--- src/rtl/ysyx_25030093_mem_arbiter_pkg.sv ---
// Shared types for the IFU/LSU memory arbiter.
// Holds the FSM state and owner encodings, the access-size codes and the latched request record.
// No logic; imported by the interface, the picker and the top.
package ysyx_25030093_arb_pkg;

  typedef enum logic [1:0] {
    IDLE     = 2'd0,
    BUSY_IFU = 2'd1,
    BUSY_LSU = 2'd2
  } state_t;

  typedef enum logic {
    OWN_IFU = 1'b0,
    OWN_LSU = 1'b1
  } owner_t;

  localparam logic [1:0] SZ_B = 2'd0;
  localparam logic [1:0] SZ_H = 2'd1;
  localparam logic [1:0] SZ_W = 2'd2;

  // Request fields captured at grant and replayed downstream while busy.
  typedef struct packed {
    logic [31:0] addr;
    logic [1:0]  size;
    logic        wen;
    logic [31:0] wdata;
    logic [3:0]  wmask;
  } mem_req_t;

endpackage

--- src/rtl/ysyx_25030093_mem_arbiter_if.sv ---
// Bundle of the IFU, LSU and downstream memory signals around the arbiter.
// slave = the arbiter's view; master = the core/memory environment around it.
// Handshake is request-held-until-response-pulse on both upstream ports.
interface ysyx_25030093_mem_arbiter_if;
  import ysyx_25030093_arb_pkg::*;

  logic        ifu_reqValid;
  logic [31:0] ifu_addr;
  logic        ifu_respValid;
  logic [31:0] ifu_rdata;

  logic        lsu_reqValid;
  logic [31:0] lsu_addr;
  logic [1:0]  lsu_size;
  logic        lsu_wen;
  logic [31:0] lsu_wdata;
  logic [3:0]  lsu_wmask;
  logic        lsu_respValid;
  logic [31:0] lsu_rdata;

  logic        mem_reqValid;
  logic [31:0] mem_addr;
  logic [1:0]  mem_size;
  logic        mem_wen;
  logic [31:0] mem_wdata;
  logic [3:0]  mem_wmask;
  logic        mem_respValid;
  logic [31:0] mem_rdata;

  logic        err_timeout;

  modport slave (
    input  ifu_reqValid, ifu_addr,
    input  lsu_reqValid, lsu_addr, lsu_size, lsu_wen, lsu_wdata, lsu_wmask,
    input  mem_respValid, mem_rdata,
    output ifu_respValid, ifu_rdata, lsu_respValid, lsu_rdata,
    output mem_reqValid, mem_addr, mem_size, mem_wen, mem_wdata, mem_wmask,
    output err_timeout
  );

  modport master (
    output ifu_reqValid, ifu_addr,
    output lsu_reqValid, lsu_addr, lsu_size, lsu_wen, lsu_wdata, lsu_wmask,
    output mem_respValid, mem_rdata,
    input  ifu_respValid, ifu_rdata, lsu_respValid, lsu_rdata,
    input  mem_reqValid, mem_addr, mem_size, mem_wen, mem_wdata, mem_wmask,
    input  err_timeout
  );

endinterface

--- src/rtl/ysyx_25030093_rr_pick.sv ---
// Two-way round-robin picker: on a tie the side that did not win last time is chosen.
// Purely combinational, zero latency.
// No backpressure of its own; the caller decides when the pick is consumed.
module ysyx_25030093_rr_pick
  import ysyx_25030093_arb_pkg::*;
(
  input  logic [1:0] req,
  input  owner_t     last,
  output logic       gnt_valid,
  output owner_t     gnt_id
);

  // Bit 0 is the IFU, bit 1 the LSU; a tie alternates against the previous winner.
  always_comb begin
    gnt_valid = |req;
    gnt_id    = OWN_IFU;
    if (req[0] && req[1]) begin
      gnt_id = (last == OWN_IFU) ? OWN_LSU : OWN_IFU;
    end else if (req[1]) begin
      gnt_id = OWN_LSU;
    end
  end

endmodule

--- src/rtl/ysyx_25030093_mem_arbiter.sv ---
// Shares one memory port between IFU fetches and LSU accesses, with a response timeout.
// Latency: request in cycle t -> mem_reqValid from t+1; response routed back in the same cycle.
// Backpressure: the loser's request is simply held off until the arbiter returns to IDLE.
module ysyx_25030093_mem_arbiter
  import ysyx_25030093_arb_pkg::*;
#(
  parameter int TIMEOUT_CYCLES = 1024,
  parameter int CNT_W          = 16
) (
  input  logic                         clock,
  input  logic                         reset,
  ysyx_25030093_mem_arbiter_if.slave   bus
);

  localparam bit             TO_EN   = (TIMEOUT_CYCLES != 0);
  localparam logic [CNT_W-1:0] TO_LAST = CNT_W'(TO_EN ? TIMEOUT_CYCLES - 1 : 0);

  state_t           state;
  state_t           state_nxt;
  owner_t           last_grant;
  mem_req_t         req_q;
  mem_req_t         grant_req;
  logic [CNT_W-1:0] cnt;
  logic             err_q;

  logic             gnt_valid;
  owner_t           gnt_id;
  logic             grant;
  logic             resp_hit;
  logic             to_hit;

  ysyx_25030093_rr_pick u_pick (
    .req       ({bus.lsu_reqValid, bus.ifu_reqValid}),
    .last      (last_grant),
    .gnt_valid (gnt_valid),
    .gnt_id    (gnt_id)
  );

  // Request record for whichever side the picker chose; IFU is always a 4-byte read.
  always_comb begin
    grant_req = '0;
    if (gnt_id == OWN_IFU) begin
      grant_req.addr = bus.ifu_addr;
      grant_req.size = SZ_W;
    end else begin
      grant_req.addr  = bus.lsu_addr;
      grant_req.size  = bus.lsu_size;
      grant_req.wen   = bus.lsu_wen;
      grant_req.wdata = bus.lsu_wdata;
      grant_req.wmask = bus.lsu_wmask;
    end
  end

  // State register; reset abandons any outstanding transaction.
  always_ff @(posedge clock) begin
    if (reset) begin
      state <= IDLE;
    end else begin
      state <= state_nxt;
    end
  end

  // Next state plus response routing; a real response beats a timeout in the same cycle.
  always_comb begin
    state_nxt         = state;
    grant             = 1'b0;
    resp_hit          = 1'b0;
    to_hit            = 1'b0;
    bus.ifu_respValid = 1'b0;
    bus.ifu_rdata     = '0;
    bus.lsu_respValid = 1'b0;
    bus.lsu_rdata     = '0;
    case (state)
      IDLE: begin
        if (gnt_valid) begin
          grant     = 1'b1;
          state_nxt = (gnt_id == OWN_IFU) ? BUSY_IFU : BUSY_LSU;
        end
      end
      BUSY_IFU, BUSY_LSU: begin
        if (bus.mem_respValid) begin
          resp_hit  = 1'b1;
          state_nxt = IDLE;
        end else if (TO_EN && (cnt == TO_LAST)) begin
          to_hit    = 1'b1;
          state_nxt = IDLE;
        end
      end
      default: state_nxt = IDLE;
    endcase
    if (state == BUSY_IFU) begin
      bus.ifu_respValid = resp_hit | to_hit;
      bus.ifu_rdata     = resp_hit ? bus.mem_rdata : '0;
    end
    if (state == BUSY_LSU) begin
      bus.lsu_respValid = resp_hit | to_hit;
      bus.lsu_rdata     = resp_hit ? bus.mem_rdata : '0;
    end
  end

  // Grant latch, round-robin history, timeout counter and sticky error flag.
  always_ff @(posedge clock) begin
    if (reset) begin
      req_q      <= '0;
      last_grant <= OWN_LSU;
      cnt        <= '0;
      err_q      <= 1'b0;
    end else begin
      if (grant) begin
        req_q      <= grant_req;
        last_grant <= gnt_id;
        cnt        <= '0;
      end else if ((state != IDLE) && !bus.mem_respValid) begin
        cnt <= cnt + CNT_W'(1);
      end
      if (to_hit) begin
        err_q <= 1'b1;
      end
    end
  end

  assign bus.mem_reqValid = (state != IDLE);
  assign bus.mem_addr     = req_q.addr;
  assign bus.mem_size     = req_q.size;
  assign bus.mem_wen      = req_q.wen;
  assign bus.mem_wdata    = req_q.wdata;
  assign bus.mem_wmask    = req_q.wmask;
  // Flag is visible in the timeout pulse cycle itself and held afterwards.
  assign bus.err_timeout  = err_q | to_hit;

endmodule

--- src/flat_wrapper.sv ---
// flat-port wrapper written by rule: the top's interface ports become plain ports
module ysyx_25030093_mem_arbiter_flat import ysyx_25030093_arb_pkg::*;
#(
  parameter int TIMEOUT_CYCLES = 1024,
  parameter int CNT_W          = 16
)
  (clock, reset, bus_ifu_reqValid, bus_ifu_addr, bus_lsu_reqValid, bus_lsu_addr, bus_lsu_size, bus_lsu_wen, bus_lsu_wdata, bus_lsu_wmask, bus_mem_respValid, bus_mem_rdata, bus_ifu_respValid, bus_ifu_rdata, bus_lsu_respValid, bus_lsu_rdata, bus_mem_reqValid, bus_mem_addr, bus_mem_size, bus_mem_wen, bus_mem_wdata, bus_mem_wmask, bus_err_timeout);
  ysyx_25030093_mem_arbiter_if bus_i ();
  input  logic clock;
  input  logic reset;
  input wire logic [$bits(bus_i.ifu_reqValid)-1:0] bus_ifu_reqValid;
  input wire logic [$bits(bus_i.ifu_addr)-1:0] bus_ifu_addr;
  input wire logic [$bits(bus_i.lsu_reqValid)-1:0] bus_lsu_reqValid;
  input wire logic [$bits(bus_i.lsu_addr)-1:0] bus_lsu_addr;
  input wire logic [$bits(bus_i.lsu_size)-1:0] bus_lsu_size;
  input wire logic [$bits(bus_i.lsu_wen)-1:0] bus_lsu_wen;
  input wire logic [$bits(bus_i.lsu_wdata)-1:0] bus_lsu_wdata;
  input wire logic [$bits(bus_i.lsu_wmask)-1:0] bus_lsu_wmask;
  input wire logic [$bits(bus_i.mem_respValid)-1:0] bus_mem_respValid;
  input wire logic [$bits(bus_i.mem_rdata)-1:0] bus_mem_rdata;
  output wire logic [$bits(bus_i.ifu_respValid)-1:0] bus_ifu_respValid;
  output wire logic [$bits(bus_i.ifu_rdata)-1:0] bus_ifu_rdata;
  output wire logic [$bits(bus_i.lsu_respValid)-1:0] bus_lsu_respValid;
  output wire logic [$bits(bus_i.lsu_rdata)-1:0] bus_lsu_rdata;
  output wire logic [$bits(bus_i.mem_reqValid)-1:0] bus_mem_reqValid;
  output wire logic [$bits(bus_i.mem_addr)-1:0] bus_mem_addr;
  output wire logic [$bits(bus_i.mem_size)-1:0] bus_mem_size;
  output wire logic [$bits(bus_i.mem_wen)-1:0] bus_mem_wen;
  output wire logic [$bits(bus_i.mem_wdata)-1:0] bus_mem_wdata;
  output wire logic [$bits(bus_i.mem_wmask)-1:0] bus_mem_wmask;
  output wire logic [$bits(bus_i.err_timeout)-1:0] bus_err_timeout;
  assign bus_i.ifu_reqValid = bus_ifu_reqValid;
  assign bus_i.ifu_addr = bus_ifu_addr;
  assign bus_i.lsu_reqValid = bus_lsu_reqValid;
  assign bus_i.lsu_addr = bus_lsu_addr;
  assign bus_i.lsu_size = bus_lsu_size;
  assign bus_i.lsu_wen = bus_lsu_wen;
  assign bus_i.lsu_wdata = bus_lsu_wdata;
  assign bus_i.lsu_wmask = bus_lsu_wmask;
  assign bus_i.mem_respValid = bus_mem_respValid;
  assign bus_i.mem_rdata = bus_mem_rdata;
  assign bus_ifu_respValid = bus_i.ifu_respValid;
  assign bus_ifu_rdata = bus_i.ifu_rdata;
  assign bus_lsu_respValid = bus_i.lsu_respValid;
  assign bus_lsu_rdata = bus_i.lsu_rdata;
  assign bus_mem_reqValid = bus_i.mem_reqValid;
  assign bus_mem_addr = bus_i.mem_addr;
  assign bus_mem_size = bus_i.mem_size;
  assign bus_mem_wen = bus_i.mem_wen;
  assign bus_mem_wdata = bus_i.mem_wdata;
  assign bus_mem_wmask = bus_i.mem_wmask;
  assign bus_err_timeout = bus_i.err_timeout;
  ysyx_25030093_mem_arbiter #(.TIMEOUT_CYCLES(TIMEOUT_CYCLES), .CNT_W(CNT_W)) u_core (.clock(clock), .reset(reset), .bus(bus_i));
endmodule
--- config.mk ---
export PLATFORM = asap7
export DESIGN_NAME = ysyx_25030093_mem_arbiter_flat
export DESIGN_NICKNAME = d
export VERILOG_FILES = /design/src/rtl/ysyx_25030093_mem_arbiter_pkg.sv /design/src/rtl/ysyx_25030093_mem_arbiter_if.sv /design/src/rtl/ysyx_25030093_rr_pick.sv /design/src/rtl/ysyx_25030093_mem_arbiter.sv /design/src/flat_wrapper.sv
export SDC_FILE = /design/constraint.sdc
export NUM_CORES = 1
export LEC_CHECK = 0
export BUFFER_PORTS_ARGS = -buffer_cell BUFx2_ASAP7_75t_R
export CAP_MARGIN = 20
export CORE_UTILIZATION = 38
export CORNER = TC
export CTS_BUF_LIST = BUFx2_ASAP7_75t_R BUFx4_ASAP7_75t_R BUFx8_ASAP7_75t_R
export DETAILED_ROUTE_END_ITERATION = 6
export GPL_TIMING_DRIVEN = 0
export HOLD_SLACK_MARGIN = 10.0
export PLACE_DENSITY = 0.69
export SLEW_MARGIN = 30
export SYNTH_ARGS = -nofsm -noshare
export SYNTH_HDL_FRONTEND = slang
export SYNTH_SLANG_ARGS = --single-unit
export TNS_END_PERCENT = 5
--- constraint.sdc ---
# times in ps, capacitances in fF
create_clock -name clock -period 270 [get_ports clock]
set_clock_uncertainty 5 [all_clocks]
set_input_delay 40.5 -clock clock [delete_from_list [all_inputs] [get_ports clock]]
set_output_delay 40.5 -clock clock [all_outputs]
set_load 2 [all_outputs]
* After elaboration in Yosys (flattened, before gate mapping) *
Cells that the tools add are included.

cells by class
  reductions and logical operators = 9
  bitwise logic cells = 2
  eq/ne operators = 5
  add/sub/neg operators = 1
  muxes and demuxes = 22

operator list
  kind                                                   number
  two-way mux 32 bit                                     3
  two-way mux 37 bit                                     1
  two-way mux 34 bit                                     1
  adder 16 x 1 -> 16 bit, second input constant          1
  == test 16 x 10 -> 1 bit, second input constant        1
  two-way mux 1 bit                                      12
  two-way mux 2 bit                                      4
  OR reduction 2 bit                                     3
  case mux 2 bit (2 select lines)                        1
  inequality test 3 x 2 -> 1 bit, second input constant  1
  == test 2 x 1 -> 1 bit, second input constant          1
  == test 2 bit, second input constant                   1
  logical AND 1 bit                                      2
  zero test 2 bit                                        1
  inequality test 2 x 1 -> 1 bit, second input constant  1
  bitwise OR 1 bit                                       2
  AND reduction 2 bit                                    1
  nonzero test 2 bit                                     1
  zero test 1 bit                                        1

storage, ports and cells
  bits in registers = 91
  word-level logic and storage cells = 48

* Longest topological paths before layout *
Gate-level depths: netlist (run 1).

  depth in word-level cells = 6
  depth in mapped cells = 6
  depth with buffers taken out = 4

* By module *
Synthesis (run 1) repeated with hierarchy kept, for this count alone.

second synthesis, totals
  cell total of the unflattened synthesis = 526
  area total of the unflattened synthesis = 63.831 um2

modules (own cells, without submodules)
  module                     cells an instance  area each (um2)  seq. area each (um2)  instances
  ysyx_25030093_mem_arbiter  523                63.569           26.536                1
  ysyx_25030093_rr_pick      3                  0.262            0.000                 1

* Worst setup path before layout (run 1) *
Ideal clock, no wire load.

  path type = register to register
  start = register u_core.cnt[0]
  end = register u_core.cnt[14]
  cell stages (with the launch flop) = 6
  period minus slack after synthesis = 253.1 ps
  data required time = 259.3 ps
  data arrival time = 242.4 ps
  path slack = 16.9 ps
  path buffers = 1
  cells stage by stage = DFFHQNx1 -> OR4x1 -> BUFx6f -> OR4x2 -> OR4x1 -> AO21x2

between the ends
  longest elaborated chain between the ends = 1

ends and longest elaborated chain
  what                    line                              RTL
  from (decl)             ysyx_25030093_mem_arbiter.sv:23   logic [CNT_W-1:0] cnt;
  from (signal assigned)  ysyx_25030093_mem_arbiter.sv:114  cnt <= cnt + CNT_W'(1);
  adder 16 x 1 -> 16 bit  ysyx_25030093_mem_arbiter.sv:114

No other way between the ends.
A chain may end at the register's enable or synchronous reset.

* Worst setup path after layout (run 1) *
  start = register u_core.cnt[12]
  end = output bus_err_timeout

between the ends
  longest elaborated chain between the ends = 5

ends and longest elaborated chain
  what                      line                              RTL
  == test 16 x 10 -> 1 bit  ysyx_25030093_mem_arbiter.sv:84   end else if (TO_EN && (cnt == TO_LAST)) begin
  two-way mux 1 bit         ysyx_25030093_mem_arbiter.sv:84
  two-way mux 1 bit         ysyx_25030093_mem_arbiter.sv:81   if (bus.mem_respValid) begin
  two-way mux 1 bit         ysyx_25030093_mem_arbiter.sv:73   case (state)
  bitwise OR 1 bit          ysyx_25030093_mem_arbiter.sv:129  assign bus.err_timeout = err_q | to_hit;
  to (decl)                 flat_wrapper.sv:31                output wire logic [$bits(bus_i.err_timeout)-1:0] bus_err_timeout;

No other way between the ends.

==> results of run 1 <==
==> cells in the mapped netlist (2+ instances only) <==
cell type	instances	area (µm²)
AND3x1	12	1.050
OA211x2	71	8.281
OR2x2	36	3.149
DFFHQNx1	91	26.54
OR3x1	7	0.6124
OR5x1	2	0.2333
NOR3x1	2	0.3208
OAI21x1	6	0.6998
NOR2x1	3	0.2624
AO32x1	39	4.549
BUFx2	41	2.989
NAND2x1	11	0.9623
BUFx3	7	0.6124
INVx1	81	3.543
AO21x1	35	3.062
OR4x1	6	0.6124
AND2x2	69	6.036
XOR2x2	3	0.4811
AND3x2	2	0.2041
==> critical path: stages, from the launching register on <==
cell and delay, ps:
DFFHQNx1 53, BUFx3 22, NAND2x1 9, OR5x1 56, OR3x1 41, NAND2x1 18
BUFx3 21
==> sequential cells by signal, summed over array words and instances, names as in the netlist <==
| name | flops |
|---|---|
| u_core.bus.mem_addr | 32 |
| u_core.bus.mem_size | 2 |
| u_core.bus.mem_wdata | 32 |
| u_core.bus.mem_wen | 1 |
| u_core.bus.mem_wmask | 4 |
| u_core.cnt | 16 |
| u_core.err_q | 1 |
| u_core.last_grant | 1 |
| u_core.state | 2 |
==> per-layer routing <==
metal / part of all wire / global-route usage / vias to the layer above / wire [µm]
M4: 0.11 / 0.03517 / 164 / 227
M3: 0.48 / 0.2176 / 483 / 975
M5: 0.075 / 0.05014 / 0 / 153
M7: 0 / 0 / - / 0
M2: 0.34 / 0.1977 / 3282 / 685
M6: 0 / 0 / 0 / 0
M1: - / - / 2594 / -
==> through the flow <==
step / instances / hold WS (ps) / worst slack, ps / power [mW] / setup TNS, ps
finish: 1018 / 17.68 / -63.79 / 1.064 / -1988
CTS: 1013 / 16.37 / -63.61 / 1.051 / -2443
global route: 1018 / 14.43 / -71.03 / 1.096 / -2698
floorplan: 533 / 30.21 / 16.88 / 0.7005 / 0
detailed placement: 906 / 51.11 / -7.751 / 0.8153 / -9.563
global placement: 906 / 50.42 / -6.041 / 0.8116 / -6.041
==> final cells by class <==
cell class | instances | area (µm²) | area share
Multi-Input combinational cell | 312 | 32.18 | 0.3181
Timing Repair Buffer | 374 | 30.14 | 0.2979
Sequential cell | 91 | 26.54 | 0.2623
Buffer | 48 | 4.112 | 0.04064
Inverter | 81 | 3.601 | 0.03560
Tap cell | 96 | 2.799 | 0.02767
Clock buffer | 11 | 1.166 | 0.01153
Clock inverter | 5 | 0.6415 | 0.006341
==> where the power goes <==
group,internal (mW),leakage (nW),switching (mW),total [mW]
combinational,0.205,85.5,0.173,0.378
clock,0.0855,1.88,0.139,0.224
sequential,0.452,20.3,0.00999,0.462
total,0.742,108,0.322,1.06
==> worst min path at each step <==
stage | startpoint | endpoint
2_1_floorplan | reset | u_core.err_q$_SDFFE_PP0P_
3_3_place_gp | u_core.err_q$_SDFFE_PP0P_ | u_core.err_q$_SDFFE_PP0P_
3_5_place_dp | u_core.err_q$_SDFFE_PP0P_ | u_core.err_q$_SDFFE_PP0P_
4_1_cts | bus_ifu_addr[4] | u_core.bus.mem_addr[4]$_SDFFE_PP0P_
5_1_grt | bus_ifu_addr[8] | u_core.bus.mem_addr[8]$_SDFFE_PP0P_
6_report | bus_ifu_addr[4] | u_core.bus.mem_addr[4]$_SDFFE_PP0P_
==> logic make-up (layout without fill, tap and decap cells) <==
group	count (synthesis)	count (layout)	share of synthesized area
buffers and inverters	130	519	0.1114
AO/OA/AOI/OAI	156	156	0.2643
flip-flops	91	91	0.4056
XOR/XNOR	3	3	0.007355
AND/OR/NAND/NOR	153	153	0.2113
==> timing repair <==
| item | CTS | global route |
|---|---|---|
| cloned | 0 | 1 |
| setup endpoints to repair | 67 | 121 |
| hold endpoints to repair | 41 | 0 |
| setup buffers | 13 | 5 |
| resized for setup | 22 | 107 |
| pin swaps | 6 | 10 |
| hold buffers | 78 | 0 |
==> results.md, run 1 <==
- Outcome: finished, violations left
- Failing checks: setup timing
- Starting Density: 0.3863
- Worst vdd ir: 3.740 mV
- Antenna viol nets, final: 0
- Worst endpoint data arrival time: 288 ps
- Placed Area: 88.41 µm²
- Worst r2r path cells: 5
- Share of cells above drive strength 1: 0.6822
- Critical Path End Type: output pin
- Pin count of the biggest net entering global routing: 16
- Syn_area_per_cell: 0.1227 µm²
- Fin nets: 1057
- Vias per inst: ~6.4
- FP Rows: 48
- R2r setup slk: 5 ps
- Worst-path clk slew: between 20 and 30 ps
- Final Setup Violations: 67
- Pre-antenna DRT Iters: 4
- YS warnings: 1
- CP endpoint: bus_err_timeout
- Synth Register Bits: 91
- Worst r2r src: u_core.cnt[3]$_SDFFE_PP0P_
- # DRC: 0
- Die Y: 15.12 µm
- Die X: 15.12 µm
- P&R area growth vs syn: 54.65%
- Netlist Area Pre-Place: 65.42 µm²
- Post-route cell area: 101.2 µm²
- Routed WL: 2040 µm
- First-pass GRT wire length: about 3000 µm
- CTS tree: built
- Leak: 107.7 nW
- Commonest cells after routing, fill and taps aside: BUFx2 (328), DFFHQNx1 (91), INVx1 (78)
- RD Place Congestion: 0.5692
- Final Util: 0.5974
- Commonest non-fill, non-tap cell in the layout: BUFx2
- Critical Path Fanout Max: 4
- Vias in the first global route: 6396
- Reg2Reg Capture Point: u_core.cnt[14]$_SDFFE_PP0P_
- Startpoint types: register
- Initial DRC Count: 108
- Hold Violations, Final: 0
- Max-slew violations: 0
- Final critical-path share of the clock period: 1.236
- Die area: 228.6 µm²
- Hold path depth: 3
- # H-tree levels: 3
- Cells after synthesis: 533
- Filler cells: about 840
- Slew headroom: 0.8049
- Gr usage total: 0.1030
- Sequential share of the synthesized area: 0.4056
- Ys async rst share: 0
- Distinct cell type count after synthesis: 28
- Worst-margin pin slew: 62.42 ps
- Worst setup margin: -63.79 ps
- Drt wl/cell: 2.004 µm
- Ports: 279
- Power Density: 10520 mW/mm²
- WS Path Type: register to output pin
- Syn nets: 673
- Total gr overflow: 0
- Vias: 6523
- Number of max-cap violations: 0
- RSZ-0062 raised after global routing: true
- Tmin final: 333.8 ps
- Core area: between 150 and 200 µm²
- CTS Buffer Depth: 2
- FMAX: 2996 MHz
- Buffers on Ports: 277
- ANT cells: 0
- Critical Path Start: u_core.cnt[12]$_SDFFE_PP0P_
- Worst EP required: 225 ps
- Clock Latency Late Sink: 66 ps
- Clock Tree Root: BUFx4
- Main synth FF type: DFFHQNx1
- Hpwl dp: 1567 µm
- CTS Buf Count: 9
- Clock sink total: 91
- Hold crit path type: input pin to register
Note: power is estimated with default switching activity, not from simulation.
==> inputs of run 2 (changes only) <==
--- a/config.mk
+++ b/config.mk
@@ -7,13 +7,13 @@
 export LEC_CHECK = 0
 export BUFFER_PORTS_ARGS = -buffer_cell BUFx2_ASAP7_75t_R
 export CAP_MARGIN = 20
-export CORE_UTILIZATION = 38
+export CORE_UTILIZATION = 48
 export CORNER = TC
 export CTS_BUF_LIST = BUFx2_ASAP7_75t_R BUFx4_ASAP7_75t_R BUFx8_ASAP7_75t_R
 export DETAILED_ROUTE_END_ITERATION = 6
 export GPL_TIMING_DRIVEN = 0
 export HOLD_SLACK_MARGIN = 10.0
-export PLACE_DENSITY = 0.69
+export PLACE_DENSITY = 0.84
 export SLEW_MARGIN = 30
 export SYNTH_ARGS = -nofsm -noshare
 export SYNTH_HDL_FRONTEND = slang
--- a/constraint.sdc
+++ b/constraint.sdc
@@ -3,4 +3,4 @@
 set_clock_uncertainty 5 [all_clocks]
 set_input_delay 40.5 -clock clock [delete_from_list [all_inputs] [get_ports clock]]
 set_output_delay 40.5 -clock clock [all_outputs]
-set_load 2 [all_outputs]
+set_load 5 [all_outputs]
==> run 2 against run 1 <==
The flow still finishes with violations (setup timing); sequential cell count did not move; critical path depth fell by 1; sequential share of layout area decreased by 0.18 points; wire length is 18% higher; core utilization rose by 18 points; first-iteration DRC count rose by 81%; via count is 10% higher; largest cell class unchanged.
==> results.md, run 2 (same netlist as run 1, synthesis figures left out) <==
- Critical Path End Type: output pin
- Outcome: finished, violations left
- Worst r2r path cells: 5
- Leak: approximately 110 nW
- Max-slew violations: 0
- Ports: approximately 280
- Fin cells: 1014
- Slew headroom: 0.8123
- Worst-path clk slew: around 30 ps
- CTS Buf Count: 9
- M2 wire length: 691 µm
- FP Rows: 42
- Routed WL: 2412 µm
- R2r setup slk: -4 ps
- WS Path Type: register to output pin
- FMAX: 2986 MHz
- # H-tree levels: 3
- P&R area growth vs syn: 55.70%
- Die Y: 13.67 µm
- Worst vdd ir: 4.896 mV
- Worst-margin pin slew: 60.07 ps
- Drt wl/cell: roughly 2.4 µm
- Tmin final: 334.8 ps
- Clock Latency Late Sink: between 60 and 70 ps
- Fin nets: ~1100
- Worst setup margin: -64.85 ps
- Gr usage total: 0.1338
- # DRC: 0
- Die X: 13.67 µm
- M3 wire length: 1232 µm
- RD Place Congestion: 0.6066
- Starting Density: 0.4969
- Hold crit path type: input pin to register
- Slowest Stage Delay on Critical Path: 59 ps
- Crit path max-delay family: simple AND/OR/NAND/NOR gates
- M4 wire len: 303 µm
- Hold Violations, Final: 0
- Top routing layer in use: M5
- Commonest non-fill, non-tap cell in the layout: BUFx2
- Initial DRC Count: roughly 200
- Clock Tree Root: BUFx4
- HP Start: reset
- Clock sink total: between 90 and 100
- Startpoint types: register
- Buffers on Ports: 277
- Hold path depth: 3
- RSZ-0062 raised after global routing: true
- Vias in the first global route: 6549
- Failing checks: setup timing
- DP Cell Count: between 800 and 900
- ANT cells: 0
- Slowest cell on the critical path: DFFHQNx1
- Crit path buf inv count: 1
- Number of max-cap violations: 0
- Critical Path Fanout Max: 4
- Final Util: 0.7736
- Critical path, cell by cell: OR4x1 > OR2x2 > OR3x1 > NAND2x1 > BUFx3
- Pin count of the biggest net entering global routing: 17
- Vias per inst: 7.088
- Power Density: between 10000 and 15000 mW/mm²
- Vias: 7187
- Hpwl dp: around 1600 µm
- Worst EP required: 225 ps
- Final Setup Violations: 70
- CTS Buffer Depth: 2
- Reg2Reg Capture Point: u_core.cnt[14]$_SDFFE_PP0P_
- Die area: around 190 µm²
- Antenna viol nets, final: 0
- Pre-antenna DRT Iters: 4
- Commonest cells after routing, fill and taps aside: BUFx2 (350), DFFHQNx1 (91), INVx1 (80)
- Worst r2r src: u_core.cnt[5]$_SDFFE_PP0P_
- CTS tree: built
- Share of cells above drive strength 1: 0.6839
- Filler cells: 553
- Worst hold endpoint: u_core.last_grant$_SDFFE_PP1P_
- Final critical-path share of the clock period: 1.240
- Worst endpoint data arrival time: 289 ps
- Core area: 131.7 µm²
- Total gr overflow: 0
- First-pass GRT wire length: 3165 µm
## run 2: worst max-delay path by stage
stage                               start               to  cells after the start
6_report       u_core.cnt[5]$_SDFFE_PP0P_  bus_err_timeout                      5
5_1_grt        u_core.cnt[5]$_SDFFE_PP0P_  bus_err_timeout                      5
4_1_cts        u_core.cnt[0]$_SDFFE_PP0P_  bus_err_timeout                      6
3_5_place_dp   u_core.cnt[0]$_SDFFE_PP0P_  bus_err_timeout                      6
3_3_place_gp   u_core.cnt[0]$_SDFFE_PP0P_  bus_err_timeout                      6
2_1_floorplan  u_core.cnt[0]$_SDFFE_PP0P_  bus_err_timeout                      5
## run 2: what timing repair did
| item | in CTS | in global routing |
|---|---|---|
| endpoints found under the setup margin | 67 | 109 |
| endpoints found under the hold margin | 41 | 0 |
| pin swaps | 6 | 13 |
| hold buffers | 78 | 0 |
| setup buffers | 15 | 11 |
| resized for setup | 32 | 124 |
| gates cloned | 0 | 3 |
## run 2: routing by layer
| metal | track usage | vias up |
|---|---|---|
| M1 | - | 2610 |
| M2 | 0.2484 | 3688 |
| M3 | 0.2965 | 711 |
| M4 | 0.04091 | 178 |
| M5 | 0.06412 | 0 |
| M6 | 0 | 0 |
| M7 | 0 | - |
## run 2: report_power, final
part           total, mW  internal (mW)  leakage, nW  switching (mW)
Clock              0.221         0.0745         1.84           0.147
Combinational      0.441          0.205         88.4           0.235
Sequential         0.463          0.452         20.3          0.0113
Total               1.13          0.732          111           0.394
## run 2: final cells by class
cell class | instances | area (µm²) | area share
plain buffers | 46 | 3.907 | 0.03836
clock buffers | 9 | 0.9185 | 0.009018
clock inverters | 7 | 0.6415 | 0.006298
inverters | 81 | 3.572 | 0.03507
multi-input cells | 312 | 32.72 | 0.3212
flip-flops and latches | 91 | 26.54 | 0.2605
well taps | 84 | 2.449 | 0.02405
repair buffers | 384 | 31.11 | 0.3055
## run 2: tightest hold or removal path: cells and delay by family
family / cells / cell delay, ps
compound gates: 1 / 24
buf+inv: 2 / 39
## run 2: through the flow
step / power [mW] / area (µm²) / setup TNS [ps] / hold WS (ps) / setup slack (ps)
2_1_floorplan: 0.7543 / 65.42 / 0 / 30.21 / 8.767
6_report: 1.126 / 101.9 / -2724 / 18.20 / -64.85
5_1_grt: 1.153 / 101.9 / -3363 / 14.26 / -71.56
3_5_place_dp: 0.8707 / 88.06 / -44.27 / 51.02 / -13.56
3_3_place_gp: 0.8664 / 88.06 / -15.28 / 50.29 / -11.35
4_1_cts: 1.102 / 97.50 / -2741 / 16.78 / -66.67
==> inputs of run 3 (changes only) <==
--- a/config.mk
+++ b/config.mk
@@ -14,6 +14,7 @@
 export GPL_TIMING_DRIVEN = 0
 export HOLD_SLACK_MARGIN = 10.0
 export PLACE_DENSITY = 0.84
+export REMOVE_ABC_BUFFERS = 1
 export SLEW_MARGIN = 30
 export SYNTH_ARGS = -nofsm -noshare
 export SYNTH_HDL_FRONTEND = slang
==> run 3 against run 2 <==
Hold slack worse by 0.43 ps; sequential cell count stayed put; largest cell class is now multi-input gates; the run still ends with setup timing unresolved; wire length decreased by 4.9%; count of clock-buffer cells in the layout increased by 6; design area fell by 0.87%; non-clock buffer count is 33 lower.
==> results.md, run 3 (same netlist as run 1, synthesis figures left out) <==
- Outcome: finished, violations left
- Failing checks: setup timing
- Number of max-cap violations: 0
- Startpoint types: register
- Clock Tree Root: BUFx4
- GRT M2 Usage: 0.2555
- M3 wire length: 1180 µm
- Vias per inst: 7.083
- Ports: 279
- Drt wl/cell: 2.328 µm
- FMAX: between 3000 and 4000 MHz
- Pin count of the biggest net entering global routing: 40
- Final critical-path share of the clock period: 1.224
- Hold Violations, Final: 0
- Critical Path End Type: output pin
- P&R area growth vs syn: 54.34%
- Busiest grt layer: M3
- # H-tree levels: 3
- Share of cells above drive strength 1: 0.6829
- Pre-antenna DRT Iters: 4
- Slowest cell on the critical path: DFFHQNx1
- Slew headroom: 0.6426
- RSZ-0062 raised after global routing: true
- Clock sink total: 91
- CTS tree: built
- Slowest Stage Delay on Critical Path: 60 ps
- WS Path Type: register to output pin
- Worst endpoint data arrival time: about 280 ps
- M2 wire length: 677 µm
- M4 Use GR: 0.03591
- M4 wire len: 274 µm
- Worst-margin pin slew: 114.4 ps
- Final Setup Violations: 129
- Worst vdd ir: 4.285 mV
- RD Place Congestion: 0.6096
- ANT cells: 0
- Commonest cells after routing, fill and taps aside: BUFx2 (291), DFFHQNx1 (87), INVx1 (78)
- Starting Density: 0.4969
- Post-route cell area: 101.0 µm²
- CTS Buffer Depth: 2
- Critical path, cell by cell: OR4x2 > OR2x2 > OR3x1 > NAND2x1 > BUFx3
- Commonest non-fill, non-tap cell in the layout: BUFx2
- Worst EP required: 225 ps
- Placed Area: 85.75 µm²
- Worst setup margin: -60.39 ps
- Critical Path Fanout Max: 3
- Die X: 13.67 µm
- Initial DRC Count: 210
- Die Y: 13.67 µm
- Die area: 187.0 µm²
- Hpwl dp: approximately 1400 µm
- Vias in the first global route: 6481
- Core area: 131.7 µm²
- Hold crit path type: input pin to register
- Tmin final: 330.4 ps
- Fin cells: slightly below 1000
- M3 usage: 0.3004
- Total gr overflow: 0
- Buffers on Ports: 278
- Worst-path clk slew: 26 ps
- First-pass GRT wire length: 3144 µm
- Max-slew violations: 0
- Gr usage total: 0.1338
- Total design power: ~1.2 mW
- Vias: around 7000
- Fin nets: 1037
- DP Cell Count: 854
- Power Density: 11410 mW/mm²
- # DRC: 0
- Antenna viol nets, final: 0
- Leak: 107.6 nW
- Clock Latency Late Sink: 64 ps
- Routed WL: 2295 µm
- FP Rows: 42
- CTS Buf Count: 9
==> run 3: final timing paths <==
| check | slack, ps | endpoint | startpoint | cells after the start |
|---|---|---|---|---|
| max | -60 | bus_err_timeout | u_core.cnt[3]$_SDFFE_PP0P_ | 5 |
| min | 18 | u_core.bus.mem_addr[14]$_SDFFE_PP0P_ | bus_ifu_addr[14] | 3 |
| max reg2reg | -40 | u_core.cnt[14]$_SDFFE_PP0P_ | u_core.state[1]$_SDFFE_PP0P_ | 7 |
| min reg2reg | 50 | u_core.err_q$_SDFFE_PP0P_ | u_core.err_q$_SDFFE_PP0P_ | 1 |
==> run 3: layout make-up <==
class	instances	area [µm²]
flip-flops and latches	91	26.61
multi-input cells	317	33.37
inverters	81	3.587
clock buffers	15	1.662
repair buffers	397	33.21
well taps	84	2.449
clock inverters	1	0.07290
fillers	542	30.69
==> run 3: where the power goes <==
group	switching [mW]	internal, mW
Combinational	0.229	0.214
Sequential	0.0175	0.453
Clock	0.130	0.109
==> run 3: timing repair <==
action / 4_1_cts / 5_1_grt
endpoints found under the hold margin: 41 / 0
pin swaps: 26 / 51
setup buffers: 21 / 10
endpoints found under the setup margin: 157 / 155
resized for setup: 26 / 120
hold buffers: 78 / 0
cloned: 2 / 3
==> run 3: per-layer routing <==
metal,up-vias,share of wire
M4,190,0.12
M3,658,0.51
M7,-,0
M5,2,0.071
M6,0,0
M1,2565,-
M2,3569,0.29
==> run 3: stage by stage <==
stage / util / setup TNS [ps] / hold WS [ps] / setup slack, ps
floorplan: - / -5858 / 30.21 / -95.74
global placement: 0.6410 / -16092 / 50.46 / -213.5
detailed placement: 0.6513 / -12282 / 50.75 / -143.4
CTS: 0.7309 / -4615 / 16.98 / -53.06
global route: 0.7669 / -4646 / 14.19 / -67.70
finish: 0.7669 / -3890 / 17.77 / -60.39
==> run 3: worst max-delay path: cells and delay by family (launching register included) <==
kind	cells	cell delay (ps)
and+or+nand+nor	4	133
DFF	1	60
buffers and inverters	1	26
